<file path="src/rtl/dmem_port_arbiter.sv">
// dmem_port_arbiter
//   Lets two requesters share the single-port data memory: port 0 (pipeline MEM stage)
//   and port 1 (loader/DMA). The winning request is latched, presented to the memory
//   for one cycle (ACCESS), and completed with a one-cycle response pulse (RESP). A new
//   request can be accepted during RESP, so back-to-back accesses take 2 cycles each.
// Ports
//   clock, reset_n           clock, asynchronous active-low reset
//   pN_valid/write/addr/wdata request from port N (N = 0, 1)
//   pN_ready                 request accepted this cycle (combinational)
//   pN_resp, pN_err          completion pulse; err flags a misaligned (not performed) access
//   resp_rdata               load data for the responding port, 0 for stores/errors
//   stall                    hold the pipeline while port 0 is waiting or in flight
//   mem_read/mem_write/mem_address/mem_wdata/mem_rdata   data_memory interface
module dmem_port_arbiter #(
  parameter int unsigned RR_MODE  = 1,
  parameter int unsigned MAX_WAIT = 8
) (
  input  logic        clock,
  input  logic        reset_n,
  input  logic        p0_valid,
  input  logic        p0_write,
  input  logic [63:0] p0_addr,
  input  logic [63:0] p0_wdata,
  output logic        p0_ready,
  output logic        p0_resp,
  output logic        p0_err,
  input  logic        p1_valid,
  input  logic        p1_write,
  input  logic [63:0] p1_addr,
  input  logic [63:0] p1_wdata,
  output logic        p1_ready,
  output logic        p1_resp,
  output logic        p1_err,
  output logic [63:0] resp_rdata,
  output logic        stall,
  output logic        mem_read,
  output logic        mem_write,
  output logic [63:0] mem_address,
  output logic [63:0] mem_wdata,
  input  logic [63:0] mem_rdata
);

  localparam int unsigned WaitW = $clog2(MAX_WAIT + 1);
  localparam logic [WaitW-1:0] WaitMax = WaitW'(MAX_WAIT);

  typedef enum logic [1:0] {StIdle, StAccess, StResp} state_e;

  state_e            state_q, state_d;
  logic              port_q, port_d;     // 0 = port 0, 1 = port 1
  logic              write_q, write_d;
  logic              err_q, err_d;
  logic [63:0]       addr_q, addr_d;
  logic [63:0]       wdata_q, wdata_d;
  logic [63:0]       rdata_q, rdata_d;
  logic              prio_q, prio_d;     // port preferred when both request (round-robin)
  logic [WaitW-1:0]  wait_q, wait_d;

  logic grant;   // 1 = port 1 wins
  logic accept;

  always_comb begin
    if (RR_MODE != 0) begin
      grant = (p0_valid & p1_valid) ? prio_q : p1_valid;
    end else begin
      grant = p1_valid & (~p0_valid | (wait_q == WaitMax));
    end
    accept   = ((state_q == StIdle) || (state_q == StResp)) & (p0_valid | p1_valid);
    p0_ready = accept & ~grant;
    p1_ready = accept & grant;
  end

  always_comb begin
    state_d = state_q;
    port_d  = port_q;
    write_d = write_q;
    err_d   = err_q;
    addr_d  = addr_q;
    wdata_d = wdata_q;
    rdata_d = rdata_q;
    prio_d  = prio_q;
    wait_d  = wait_q;

    unique case (state_q)
      StIdle:   if (accept) state_d = StAccess;
      StAccess: begin
        state_d = StResp;
        rdata_d = (~write_q & ~err_q) ? mem_rdata : '0;
      end
      StResp:   state_d = accept ? StAccess : StIdle;
      default:  state_d = StIdle;
    endcase

    if (accept) begin
      port_d  = grant;
      write_d = grant ? p1_write : p0_write;
      addr_d  = grant ? p1_addr : p0_addr;
      wdata_d = grant ? p1_wdata : p0_wdata;
      err_d   = grant ? (p1_addr[2:0] != 3'b000) : (p0_addr[2:0] != 3'b000);
      prio_d  = ~grant;
    end

    // Starvation counter for port 1; counts every cycle it waits, in any state.
    if (p1_ready) begin
      wait_d = '0;
    end else if (p1_valid && (wait_q != WaitMax)) begin
      wait_d = wait_q + WaitW'(1);
    end
  end

  always_ff @(posedge clock or negedge reset_n) begin
    if (!reset_n) begin
      state_q <= StIdle;
      port_q  <= 1'b0;
      write_q <= 1'b0;
      err_q   <= 1'b0;
      addr_q  <= '0;
      wdata_q <= '0;
      rdata_q <= '0;
      prio_q  <= 1'b0;
      wait_q  <= '0;
    end else begin
      state_q <= state_d;
      port_q  <= port_d;
      write_q <= write_d;
      err_q   <= err_d;
      addr_q  <= addr_d;
      wdata_q <= wdata_d;
      rdata_q <= rdata_d;
      prio_q  <= prio_d;
      wait_q  <= wait_d;
    end
  end

  // Memory strobes derive from state_q only, so an async reset drops them at once.
  always_comb begin
    mem_read    = 1'b0;
    mem_write   = 1'b0;
    mem_address = '0;
    mem_wdata   = '0;
    if (state_q == StAccess) begin
      mem_read    = ~write_q & ~err_q;
      mem_write   = write_q & ~err_q;
      mem_address = addr_q;
      mem_wdata   = wdata_q;
    end
  end

  always_comb begin
    p0_resp    = (state_q == StResp) & ~port_q;
    p1_resp    = (state_q == StResp) & port_q;
    p0_err     = p0_resp & err_q;
    p1_err     = p1_resp & err_q;
    resp_rdata = (state_q == StResp) ? rdata_q : '0;
    stall      = p0_valid | ((state_q != StIdle) & ~port_q);
  end

endmodule

</file>
<file path="config.mk">
export PLATFORM = ihp-sg13g2
export DESIGN_NAME = dmem_port_arbiter
export DESIGN_NICKNAME = d
export VERILOG_FILES = /design/src/rtl/dmem_port_arbiter.sv
export SDC_FILE = /design/constraint.sdc
export NUM_CORES = 1
export LEC_CHECK = 0
export BUFFER_PORTS_ARGS = -buffer_cell sg13g2_buf_2
export CORE_MARGIN = 20
export CORE_UTILIZATION = 52
export CTS_CLUSTER_DIAMETER = 50
export DETAILED_ROUTE_END_ITERATION = 10
export HOLD_SLACK_MARGIN = 0.03
export PLACE_DENSITY = 0.95
export SYNTH_ARGS = -nofsm -noshare
export SYNTH_HDL_FRONTEND = slang
export SYNTH_SLANG_ARGS = --single-unit
</file>
<file path="constraint.sdc">
create_clock -name clock -period 2.1 [get_ports clock]
set_clock_uncertainty 0.15 [all_clocks]
set_input_delay 0.525 -clock clock [delete_from_list [all_inputs] [get_ports clock]]
set_output_delay 0.525 -clock clock [all_outputs]
set_load 0.005 [all_outputs]
</file>
# [Word-level counts from Yosys, hierarchy flattened]
# Cells that the tools add are included.
[classes] eq_ne=3 mux=14 bitwise_logic=17 n_reduce_logical=5
[ops] op="64-bit 2-to-1 mux" n=6
[ops] op="1-bit bitwise AND" n=11
[ops] op="1-bit 2-to-1 mux" n=6
[ops] op="2-bit case mux with 3 select lines" n=1
[ops] op="3-bit nonzero test" n=2
[ops] op="1-bit NOT" n=4
[ops] op="2-bit by 1-bit == test with 1-bit output (second input constant)" n=1
[ops] op="2-bit == test (second input constant)" n=1
[ops] op="2-bit logical NOT" n=1
[ops] op="2-bit 2-to-1 mux" n=1
[ops] op="2-bit != test (second input constant)" n=1
[ops] op="1-bit OR" n=2
[ops] op="2-bit nonzero test" n=1
[ops] op="1-bit logical OR" n=1
[word_totals] reg_bits=198 input_bits=326 out_inout_bits=201 elab_cells=47

# [Logic depth before layout (Yosys ltp)]
# Gate-level depths: netlist of the first run.
[logic_depth] word_depth=5 ltp_mapped=8

# [Least setup slack after synthesis of the first run]
# Ideal clock, no wire load.
[synth_timing] path_type="in2out" from="input port p0_valid" to="output port p1_ready" arrival_ps=1043 required_ps=1425 setup_slack_ps=382 path_stages=7 path_buffers=3 path_cell_list="inv_2 o21ai_1 buf_4 or2_1 buf_8 buf_16 inv_2"
[synth_between] elab_chain_cells=3 elab_cells_between_ends=5 cone_classes="1 x mux; 4 x bitwise"
[synth_lines] element="start, declared" line="20" text="input logic p0_valid,"
[synth_lines] element="1-bit OR or 1-bit bitwise AND (tied branches)" line="67, 63"
[synth_lines] element="1-bit bitwise AND or 1-bit 2-to-1 mux (tied branches)" line="67, 63"
[synth_lines] element="1-bit bitwise AND (*)" line="69" text="p1_ready = accept & grant;"
[synth_lines] element="end, declared" line="31" text="output logic p1_ready,"
# Every way passes the cells marked *; elsewhere a longest branch is shown, timed or not.

# [Worst setup path in the final report of the first run]
[layout_timing] from="register state_q[1]" to="output port resp_rdata[14]"
[layout_between] elab_chain_cells=2
[layout_lines] element="start, declared" line="48" text="state_e state_q, state_d;"
[layout_lines] element="start signal, assigned" line="112" text="state_q <= StIdle;"
[layout_lines] element="start signal, assigned" line="122" text="state_q <= state_d;"
[layout_lines] element="2-bit == test" line="153" text="resp_rdata = (state_q == StResp) ? rdata_q : '0;"
[layout_lines] element="64-bit 2-to-1 mux" line="153"
[layout_lines] element="end, declared" line="34" text="output logic [63:0] resp_rdata,"
# Every way passes these cells.

==> results by group, run 1 <==
Global routing
  – Initial antenna violation count: 0
  – First-pass GRT wire length: 78530 um
  – Global route overflow: 0
  – GR Util All Layers: 14.20%
  – Number of global-route vias before repair: 10070
  – Largest net degree at the start of global routing: 17

Clock network
  – Worst-skew pair later-pin latency: 360 ps
  – CTS Hold Bufs: 0
  – Worst-path clk slew: 30 ps
  – Maximum buffer depth of the clock tree: 3
  – CTS Sinks: 198
  – Root cell of the clock tree: buf_8
  – Htree depth: 5
  – TritonCTS Buffers: between 40 and 50
  – TritonCTS clock tree: done

Detailed routing
  – Via count: 10140
  – DRT iter0 DRCs: 717
  – Wire per inst: approximately 34 um
  – DR pass1 iterations: 4
  – Total wire length: 55750 um
  – Post-route ant nets: 0
  – Via density: 6.100
  – DRC violations left: 0

Final layout
  – Share of layout cells above drive strength 1: 36.82%
  – Final instance count without filler cells: between 1500 and 2000
  – Synthesis-to-finish area growth: 36.55%
  – End-of-flow core utilization: 73.31%
  – Nets: 1984
  – Fill count: 1256
  – N_diodes: 0

Synthesis
  – Top post-synthesis cells by area: dfrbpq_1, a22oi_1, and2_1
  – Cell taking the most area after synthesis: dfrbpq_1
  – Synth cell types: 23
  – Netlist area before placement: between 15000 and 20000 um2
  – Synth Flop Type: dfrbpq_1
  – Most frequent cell after synthesis: dfrbpq_1
  – Synth cell count leaders: dfrbpq_1, and2_1, inv_1
  – Sequential fraction of the synthesis area: 55.63%
  – Share of the synthesized area in the top cell type: 55.63%
  – Post-Syn Instances: 998
  – Synth Register Bits: between 150 and 200
  – Syn Area/Cell: 17.48 um2
  – Synth warnings: 1
  – Syn_nets: 1324

Placed design
  – Dpl cells: 1606
  – DP Wirelength: 45810 um
  – I/O Buffers: 526
  – Final GP Congestion: 0.6572

STA
  – Final Max Tran Viols: 0
  – RSZ-0062 raised after global routing: false
  – Final setup violation count: 0
  – Tmin final: 1991 ps
  – Worst hold margin: ~170 ps
  – Measured slew at the worst slew-check pin: approximately 290 ps
  – Rel. slew slack: 88.45%
  – Fin crit share: between 90% and 100%
  – Final Hold Fails: 0
  – Pins over their fanout limit: 1
  – TNS Setup: 0 ps
  – FMAX: between 500 and 600 MHz

Power
  – Pwr per Cell Area: 486.1 nW/um2
  – Leakage power: 776.3 nW
  – Max IR drop VDD: 7.358 mV

Critical path
  – Slowest cell on the critical path: nor2b_2
  – CP cell instances: nor2b_2 > buf_1 > buf_1 > and2_1 > buf_2
  – Crit path top cell by count: buf_1
  – Worst Path Required: 1420 ps
  – Crit path DAT: 1320 ps
  – CP bufs+invs: 3
  – Critical Setup Path Class: reg2out
  – Crit end category: primary output
  – Crit-path max cell delay: 220 ps
  – Crit-path max FO: 7
  – Setup crit start kind: flip-flop
  – Crit-path leading delay family: buffers and inverters

Floorplan
  – Tap Count: 0
  – Initial Utilization: 53.69%
  – Die Width: 223.2 um
  – Die Y: about 220 um
  – Die ar.: 49800 um2
  – I/O pins: between 500 and 600
  – Row cnt: 47
  – Placeable core area: about 32000 um2

Run
  – Max cap viols: 0

Outcome
  – Status: finished with violations
  – Failing checks: fanout limit

Min path
  – Hold Crit Class: in2reg
## metrics by stage
step / total power, mW / setup slack [ps] / area (um2)
after floorplan: 7.248 / 382.4 / 17440
after global placement: 8.004 / 291.2 / 22250
after detailed placement: 8.102 / 187.8 / 22260
after CTS: 11.54 / 8.981 / 23810
after global routing: 11.93 / 34.75 / 23820
final: 11.58 / 108.5 / 23820
## cells in the final DEF, fill, tap and decap left out, types with 2 or more instances in the layout
| master | count |
|---|---|
| inv_2 | 2 |
| inv_1 | 185 |
| mux2_1 | 31 |
| inv_4 | 2 |
| nor3_1 | 3 |
| nor2_1 | 2 |
| and2_1 | 195 |
| a21o_1 | 2 |
| buf_2 | 549 |
| or2_1 | 2 |
| buf_16 | 16 |
| a22oi_1 | 178 |
| buf_1 | 134 |
| dfrbpq_1 | 197 |
| o21ai_1 | 117 |
| buf_4 | 2 |
| buf_8 | 37 |
## routing by layer
layer	routed length, um	share of wire [%]	up-vias	track usage, %
Metal1	-	-	4808	-
Metal2	26350	47	4827	33.94
Metal3	26070	47	499	23.25
Metal4	3275	5.9	4	0.7743
Metal5	64	0.11	-	0
## state kept, by name, summed over array words and instances, names as in the netlist
| signal | flops |
|---|---|
| addr_q | 64 |
| write_q | 1 |
| prio_q | 1 |
| wdata_q | 64 |
| port_q | 1 |
| state_q | 2 |
| rdata_q | 64 |
| err_q | 1 |
## final cells by class
cell class                      instances  area (um2)  share of cell area [%]
Sequential cell                       198        9702                   40.73
Timing Repair Buffer                  689        6076                   25.51
Multi-Input combinational cell        537        5494                   23.07
Clock buffer                           49        1504                   6.315
Inverter                              183        1011                   4.243
Clock inverter                          6       32.66                  0.1371
## worst reg2reg max path, stage delays in order, from the launching register on
cell and delay, ps:
dfrbpq_1 190, nand2b_2 110, buf_1 150, buf_1 210, buf_1 190, buf_1 160
buf_1 160, buf_1 190, a22oi_1 120, inv_1 50
## final timing paths
| check | start | depth (start not counted) | slack (ps) | end |
|---|---|---|---|---|
| setup / recovery | state_q[1]$_DFFE_PN0P_ | 5 | 110 | resp_rdata[14] |
| hold / removal | p1_wdata[29] | 3 | 170 | wdata_q[29]$_DFFE_PN0P_ |
| setup reg to reg | state_q[1]$_DFFE_PN0P_ | 9 | 330 | rdata_q[30]$_DFFE_PN0P_ |
| hold reg to reg | rdata_q[28]$_DFFE_PN0P_ | 2 | 170 | rdata_q[28]$_DFFE_PN0P_ |
| max in group asynchronous | reset_n | 4 | 930 | rdata_q[16]$_DFFE_PN0P_ |
| min in group asynchronous | reset_n | 1 | 280 | wdata_q[63]$_DFFE_PN0P_ |
## report_power, final
group / switching [mW] / internal, mW
combinational: 0.892 / 0.825
clock: 1.17 / 2.27
sequential: 0.333 / 6.09
## cell families after synthesis
| group | synth area share, % |
|---|---|
| AOI/OAI and AO/OA | 17.36 |
| buffers and inverters | 12.92 |
| DFF | 55.63 |
| muxes | 3.226 |
| and+or+nand+nor | 10.86 |
## what timing repair did
| action | CTS | global route |
|---|---|---|
| gates resized for setup | 1 | 5 |
| endpoints found under the setup margin | 130 | 73 |
| pin swaps | 0 | 0 |
| setup buffers | 1 | 0 |
No activity file was read; power rests on OpenSTA's default activity.
==> run 2: changes to the inputs <==
--- a/config.mk
+++ b/config.mk
@@ -5,6 +5,7 @@
 export SDC_FILE = /design/constraint.sdc
 export NUM_CORES = 1
 export LEC_CHECK = 0
+export ABC_AREA = 1
 export BUFFER_PORTS_ARGS = -buffer_cell sg13g2_buf_2
 export CORE_MARGIN = 20
 export CORE_UTILIZATION = 52
==> results by group, run 2 <==
Global routing
  – Global route overflow: 0 (unchanged)
  – First-pass GRT wire length: 83690 um (+6.6%)
  – Number of global-route vias before repair: 10900 (+8.2%)
  – GR Util All Layers: 14.48% (+0.28 points)
  – Initial antenna violation count: 0 (unchanged)
  – Largest net degree at the start of global routing: 17 (unchanged)

Floorplan
  – Initial Utilization: 53.79% (+0.10 points)
  – Die Y: 227.4 um (+1.9%)
  – Die Width: 227.4 um (+1.9%)
  – I/O pins: 527 (unchanged)
  – Placeable core area: 33970 um2 (+4.5%)
  – Die ar.: 51730 um2 (+3.9%)
  – Tap Count: 0 (unchanged)
  – Row cnt: 48 (+2.1%)

Clock network
  – Worst-skew pair later-pin latency: 370 ps (about the same)
  – TritonCTS Buffers: 49 (unchanged)
  – Maximum buffer depth of the clock tree: 3 (unchanged)
  – CTS Sinks: 198 (unchanged)
  – Root cell of the clock tree: buf_8
  – Post-CTS setup buffer count: 0 (-1)
  – TritonCTS clock tree: done
  – Worst-path clk slew: 30 ps (about the same)
  – Htree depth: 5 (unchanged)

Power
  – Pwr Total: 11.87 mW (+2.5%)
  – Leakage power: 783.7 nW (+0.96%)
  – Pwr per Cell Area: 474.4 nW/um2 (-2.4%)
  – Max IR drop VDD: 7.823 mV (+6.3%)

Critical path
  – Crit-path max cell delay: 200 ps (-20 ps)
  – Crit-path leading delay family: buffers and inverters
  – CP bufs+invs: 6 (+3)
  – Setup crit start kind: flip-flop
  – Crit-path max FO: 8 (+1)
  – Crit end category: primary output
  – Crit path DAT: 1320 ps (about the same)
  – Crit path top cell by count: buf_2
  – Critical Setup Path Class: reg2out
  – Worst Path Required: 1420 ps (about the same)
  – CP cell instances: inv_2 > nor2_2 > inv_4 > buf_8 > buf_2 > buf_1 > nor2b_1 > buf_2
  – Slowest cell on the critical path: dfrbpq_2
  – R2r setup slk: 510 ps (+180 ps)

Outcome
  – Failing checks: fanout limit
  – Status: finished with violations

Synthesis
  – Cell taking the most area after synthesis: dfrbpq_1
  – Post-synthesis mux area share: 0% (-3.2 points)
  – Most frequent cell after synthesis: nand2_1
  – Top post-synthesis cells by area: dfrbpq_1, nand2_1, nor2b_1
  – Syn Area/Cell: 14.85 um2 (-15%)
  – Share of the synthesized area in the top cell type: 53.09% (-2.5 points)
  – Netlist area before placement: 18270 um2 (+4.7%)
  – Syn_nets: 1556 (+18%)
  – Post-Syn Instances: 1230 (+23%)
  – Synth cell types: 19 (-17%)
  – Simple-Gate Fraction of Synth Area: 34.51% (+24 points)
  – Area share of xor/xnor cells in the synthesized design: 0% (unchanged)
  – Synth Flop Type: dfrbpq_1
  – Sequential fraction of the synthesis area: 53.09% (-2.5 points)
  – Compound-Gate Fraction of Synth Area: 4.290% (-13 points)
  – Synth cell count leaders: nand2_1, dfrbpq_1, nor2b_1
  – Main combinational cell family by area after synthesis: simple AND/OR/NAND/NOR gates
  – Synth Register Bits: 198 (unchanged)
  – Synth warnings: 1 (unchanged)

Detailed routing
  – Total wire length: 58250 um (+4.5%)
  – DR pass1 iterations: 5 (+1)
  – Post-route ant nets: 0 (unchanged)
  – DRC violations left: 0 (unchanged)
  – Via density: 5.756 (-5.6%)
  – Wire per inst: 30.57 um (-8.9%)
  – Via count: 10970 (+8.2%)
  – DRT iter0 DRCs: 690 (-3.8%)

STA
  – Worst hold margin: 139.6 ps (-29.86 ps)
  – RSZ-0062 raised after global routing: false
  – Measured slew at the worst slew-check pin: 238.5 ps (-51.07 ps)
  – Pins over their fanout limit: 1 (unchanged)
  – TNS Setup: 0 ps (unchanged)
  – Final setup violation count: 0 (unchanged)
  – Final Max Tran Viols: 0 (unchanged)
  – Rel. slew slack: 90.49% (+2.0 points)
  – Fin crit share: 94.94% (+0.11 points)
  – Tmin final: 1994 ps (+2.338 ps)
  – Setup ws final: 106.2 ps (-2.338 ps)
  – FMAX: 501.6 MHz (-0.12%)
  – Final Hold Fails: 0 (unchanged)

Min path
  – Hold Crit Class: reg2reg

Placed design
  – Final GP Congestion: 0.6534 (-0.58%)
  – DP Wirelength: 47610 um (+3.9%)
  – Placed Area: 23460 um2 (+5.4%)
  – Setup WS pre-CTS: 281.0 ps (+93.19 ps)
  – Dpl cells: 1850 (+15%)
  – I/O Buffers: 526 (unchanged)

Final layout
  – Final instance count without filler cells: 1905 (+15%)
  – Most frequent cells in the layout: buf_2, nand2_1, dfrbpq_1
  – Largest regs: addr_q x64, rdata_q x64, wdata_q x64
  – End-of-flow core utilization: 73.69% (+0.38 points)
  – Fill count: 1398 (+11%)
  – Synthesis-to-finish area growth: 36.99%
  – N_diodes: 0 (unchanged)
  – Post-route cell area: 25030 um2 (+5.1%)
  – Nets: 2227 (+12%)
  – Share of layout cells above drive strength 1: 33.28% (-3.5 points)
  – Commonest non-fill, non-tap cell in the layout: buf_2

Run
  – Max cap viols: 0 (unchanged)
run 2: cell count changes after synthesis, moves of 11 or more:
cell      delta
mux2_1      -31
inv_1       -94
and2_1     -195
nor2b_1    +177
a22oi_1    -178
o21ai_1     -35
nand3_1    +131
nand2b_1    +25
nand2_1    +404
nand2_2     +11
nor2_1      +17
run 2: cell type report:
type	instances	area [um2]	area share [%]
flip-flops and latches	198	9702	38.76
inverters	89	497.1	1.986
multi-input cells	862	7096	28.35
repair buffers	701	6198	24.76
clock inverters	6	32.66	0.1305
clock buffers	49	1504	6.009
run 2: routing by layer:
metal	GRT usage [%]	wire, um	up-vias
Metal5	0	21	-
Metal4	0.8438	3542	8
Metal3	23.82	27440	486
Metal2	34.49	27240	5149
Metal1	-	-	5322
run 2: kinds of logic (layout without fill, tap and decap cells):
kind of cell | count (synthesis) | after routing
flops | 198 | 198
buf+inv | 170 | 845
simple gates | 777 | 777
compound gates | 85 | 85
run 2: what timing repair did:
item	CTS	global route
pin swaps	0	1
setup endpoints to repair	46	54
hold buffers	0	0
hold endpoints to repair	0	0
resized for setup	3	9
run 2: power breakdown:
| part | internal, mW | switching (mW) |
|---|---|---|
| registers | 6.12 | 0.267 |
| logic | 1.03 | 1.01 |
| clock network | 2.27 | 1.17 |
run 2: worst reg2reg max path: stages (launching register included):
cell	delay [ps]
dfrbpq_2	200
inv_2	50
nor2_2	60
inv_4	60
buf_8	90
buf_8	80
buf_1	150
buf_2	140
buf_1	140
buf_1	190
nand2_1	90
o21ai_1	60
run 2: final timing paths:
path,end,cells after the start,start
setup / recovery,mem_wdata[11],8,state_q[0]$_DFFE_PN0P_
hold / removal,rdata_q[55]$_DFFE_PN0P_,2,rdata_q[55]$_DFFE_PN0P_
setup reg to reg,rdata_q[50]$_DFFE_PN0P_,11,state_q[0]$_DFFE_PN0P_
hold reg to reg,rdata_q[55]$_DFFE_PN0P_,2,rdata_q[55]$_DFFE_PN0P_
max in group asynchronous,addr_q[62]$_DFFE_PN0P_,5,reset_n
min in group asynchronous,state_q[1]$_DFFE_PN0P_,1,reset_n
==> run 3: changes to the inputs <==
--- a/config.mk
+++ b/config.mk
@@ -7,6 +7,7 @@
 export LEC_CHECK = 0
 export ABC_AREA = 1
 export BUFFER_PORTS_ARGS = -buffer_cell sg13g2_buf_2
+export CAP_MARGIN = 10
 export CORE_MARGIN = 20
 export CORE_UTILIZATION = 52
 export CTS_CLUSTER_DIAMETER = 50
==> constraint.sdc (replaced) <==
create_clock -name clock -period 2.5 [get_ports clock]
set_clock_uncertainty 0.15 [all_clocks]
set_input_delay 0.625 -clock clock [delete_from_list [all_inputs] [get_ports clock]]
set_output_delay 0.625 -clock clock [all_outputs]
set_load 0.005 [all_outputs]
==> results by group, run 3 (synthesized netlist as in run 2, its figures left out) <==
Outcome
  – Status: finished with violations
  – Failing checks: fanout limit

Final layout
  – Largest regs: addr_q x64, rdata_q x64, wdata_q x64
  – Most frequent cells in the layout: buf_2, nand2_1, dfrbpq_1
  – N_diodes: 0 (unchanged)
  – Synthesis-to-finish area growth: 35.72%
  – Commonest non-fill, non-tap cell in the layout: buf_2
  – Share of layout cells above drive strength 1: 32.13% (-1.1 points)
  – Nets: 2211 (-0.72%)
  – Fill count: 1428 (+2.1%)
  – Final instance count without filler cells: 1889 (-0.84%)

Critical path
  – Worst Path Required: 1730 ps (+310 ps)
  – R2r setup slk: 670 ps (+160 ps)
  – Crit end category: primary output
  – Crit-path max cell delay: 230 ps (+30 ps)
  – Slowest cell on the critical path: dfrbpq_1
  – Reg-to-Reg End: rdata_q[50]$_DFFE_PN0P_
  – Critical Path Sink: mem_wdata[19]
  – Crit-path max FO: 8 (unchanged)
  – Cells on worst reg2reg path: 10 (-1)
  – Critical Setup Path Class: reg2out
  – CP cell instances: inv_2 > nor2_2 > inv_1 > buf_1 > buf_1 > nor2b_1 > buf_2
  – Crit Reg-Reg Startpoint: state_q[0]$_DFFE_PN0P_
  – Setup crit start kind: flip-flop
  – Crit path DAT: 1530 ps (+210 ps)
  – Crit path top cell by count: buf_1
  – Crit path from: state_q[0]$_DFFE_PN0P_

Clock network
  – Htree depth: 5 (unchanged)
  – Post-CTS setup buffer count: 0 (unchanged)
  – CTS Sinks: 198 (unchanged)
  – Worst-path clk slew: 30 ps (about the same)
  – Post-CTS resize count: 0 (-3)
  – TritonCTS Buffers: 49 (unchanged)
  – Maximum buffer depth of the clock tree: 3 (unchanged)
  – Root cell of the clock tree: buf_8
  – Worst-skew pair later-pin latency: 370 ps (about the same)
  – TritonCTS clock tree: done
  – CTS Hold Bufs: 0 (unchanged)

Floorplan
  – Initial Utilization: 53.79% (unchanged)
  – Tap Count: 0 (unchanged)
  – Placeable core area: 33970 um2 (unchanged)
  – Die Width: 227.4 um (unchanged)
  – Row cnt: 48 (unchanged)
  – Die ar.: 51730 um2 (unchanged)
  – I/O pins: 527 (unchanged)
  – Die Y: 227.4 um (unchanged)

STA
  – Pins over their fanout limit: 1 (unchanged)
  – Rel. slew slack: 89.34% (-1.1 points)
  – FMAX: 433.3 MHz
  – Measured slew at the worst slew-check pin: 267.2 ps (+28.73 ps)
  – Final Max Tran Viols: 0 (unchanged)
  – Final setup violation count: 0 (unchanged)
  – RSZ-0062 raised after global routing: false
  – Final Hold Fails: 0 (unchanged)
  – Tmin final: between 2000 and 2500 ps
  – TNS Setup: 0 ps (unchanged)
  – Fin crit share: 92.31%

Placed design
  – Dpl cells: 1834 (-0.86%)
  – I/O Buffers: 526 (unchanged)
  – DP Wirelength: 46740 um (-1.8%)
  – Final GP Congestion: 0.6504 (-0.46%)

Power
  – Pwr per Cell Area: 401.6 nW/um2 (-15%)
  – Max IR drop VDD: 12.31 mV (+57%)
  – Leakage power: 788.7 nW (+0.64%)

Detailed routing
  – Wire per inst: 30.68 um (+0.34%)
  – Total wire length: 57960 um (-0.50%)
  – Post-route ant nets: 0 (unchanged)
  – DRT iter0 DRCs: 678 (-1.7%)
  – Via density: 5.731 (-0.43%)
  – Via count: 10830 (-1.3%)
  – DRC violations left: 0 (unchanged)
  – DR pass1 iterations: 5 (unchanged)

Global routing
  – First-pass GRT wire length: 83530 um (-0.19%)
  – Number of global-route vias before repair: 10930 (+0.19%)
  – Global route overflow: 0 (unchanged)
  – GR Util All Layers: 14.39% (-0.090 points)
  – Largest net degree at the start of global routing: 17 (unchanged)
  – Initial antenna violation count: 0 (unchanged)

Run
  – Max cap viols: 0 (unchanged)

Min path
  – Hold Crit Class: reg2reg
run 3: cell type report:
cell class,instances,area (um2),share of cell area (%)
clock inverter,6,32.66,0.1317
sequential,198,9700,39.12
inverter,89,491.7,1.983
timing repair buffer,685,5980,24.12
clock buffer,49,1504,6.066
multi-input combinational,862,7089,28.59
run 3: worst min path at each step:
stage,cells past startpoint,slack [ps],from,to
2_1_floorplan,2,120,addr_q[0]$_DFFE_PN0P_,addr_q[0]$_DFFE_PN0P_
3_3_place_gp,2,130,rdata_q[55]$_DFFE_PN0P_,rdata_q[55]$_DFFE_PN0P_
3_5_place_dp,2,130,rdata_q[56]$_DFFE_PN0P_,rdata_q[56]$_DFFE_PN0P_
4_1_cts,2,140,rdata_q[57]$_DFFE_PN0P_,rdata_q[57]$_DFFE_PN0P_
5_1_grt,2,150,rdata_q[57]$_DFFE_PN0P_,rdata_q[57]$_DFFE_PN0P_
6_report,2,140,rdata_q[57]$_DFFE_PN0P_,rdata_q[57]$_DFFE_PN0P_
run 3: worst max-delay path, delay by kind of cell, from the launching register on:
family,cells,cell delay [ps]
DFF,1,230
and+or+nand+nor,2,180
buffers and inverters,5,750
run 3: metal layers:
layer   track usage, %  vias to the layer above  routed length [um]
Metal5               0                        -                  57
Metal4          0.8268                        6                3231
Metal3           23.36                      442               26910
Metal2           34.68                     5077               27760
Metal1               -                     5301                   -
run 3: power by group:
part           switching (mW)  internal, mW  total, mW
clock network           0.997          1.91       2.90
registers               0.232          5.14       5.37
logic                   0.844         0.840       1.68
total                    2.07          7.89       9.96
run 3: through the flow:
stage	setup slack (ps)	hold WS (ps)	util, %	cell area, um2	power [mW]
2_1_floorplan	690.8	115.4	-	18270	6.271
3_3_place_gp	466.6	126.9	68.48	23260	6.947
3_5_place_dp	405.8	130.8	68.48	23260	7.028
4_1_cts	174.3	140.3	73.01	24800	9.946
5_1_grt	57.63	151.4	73.01	24800	10.28
6_report	192.2	138.1	73.01	24800	9.959
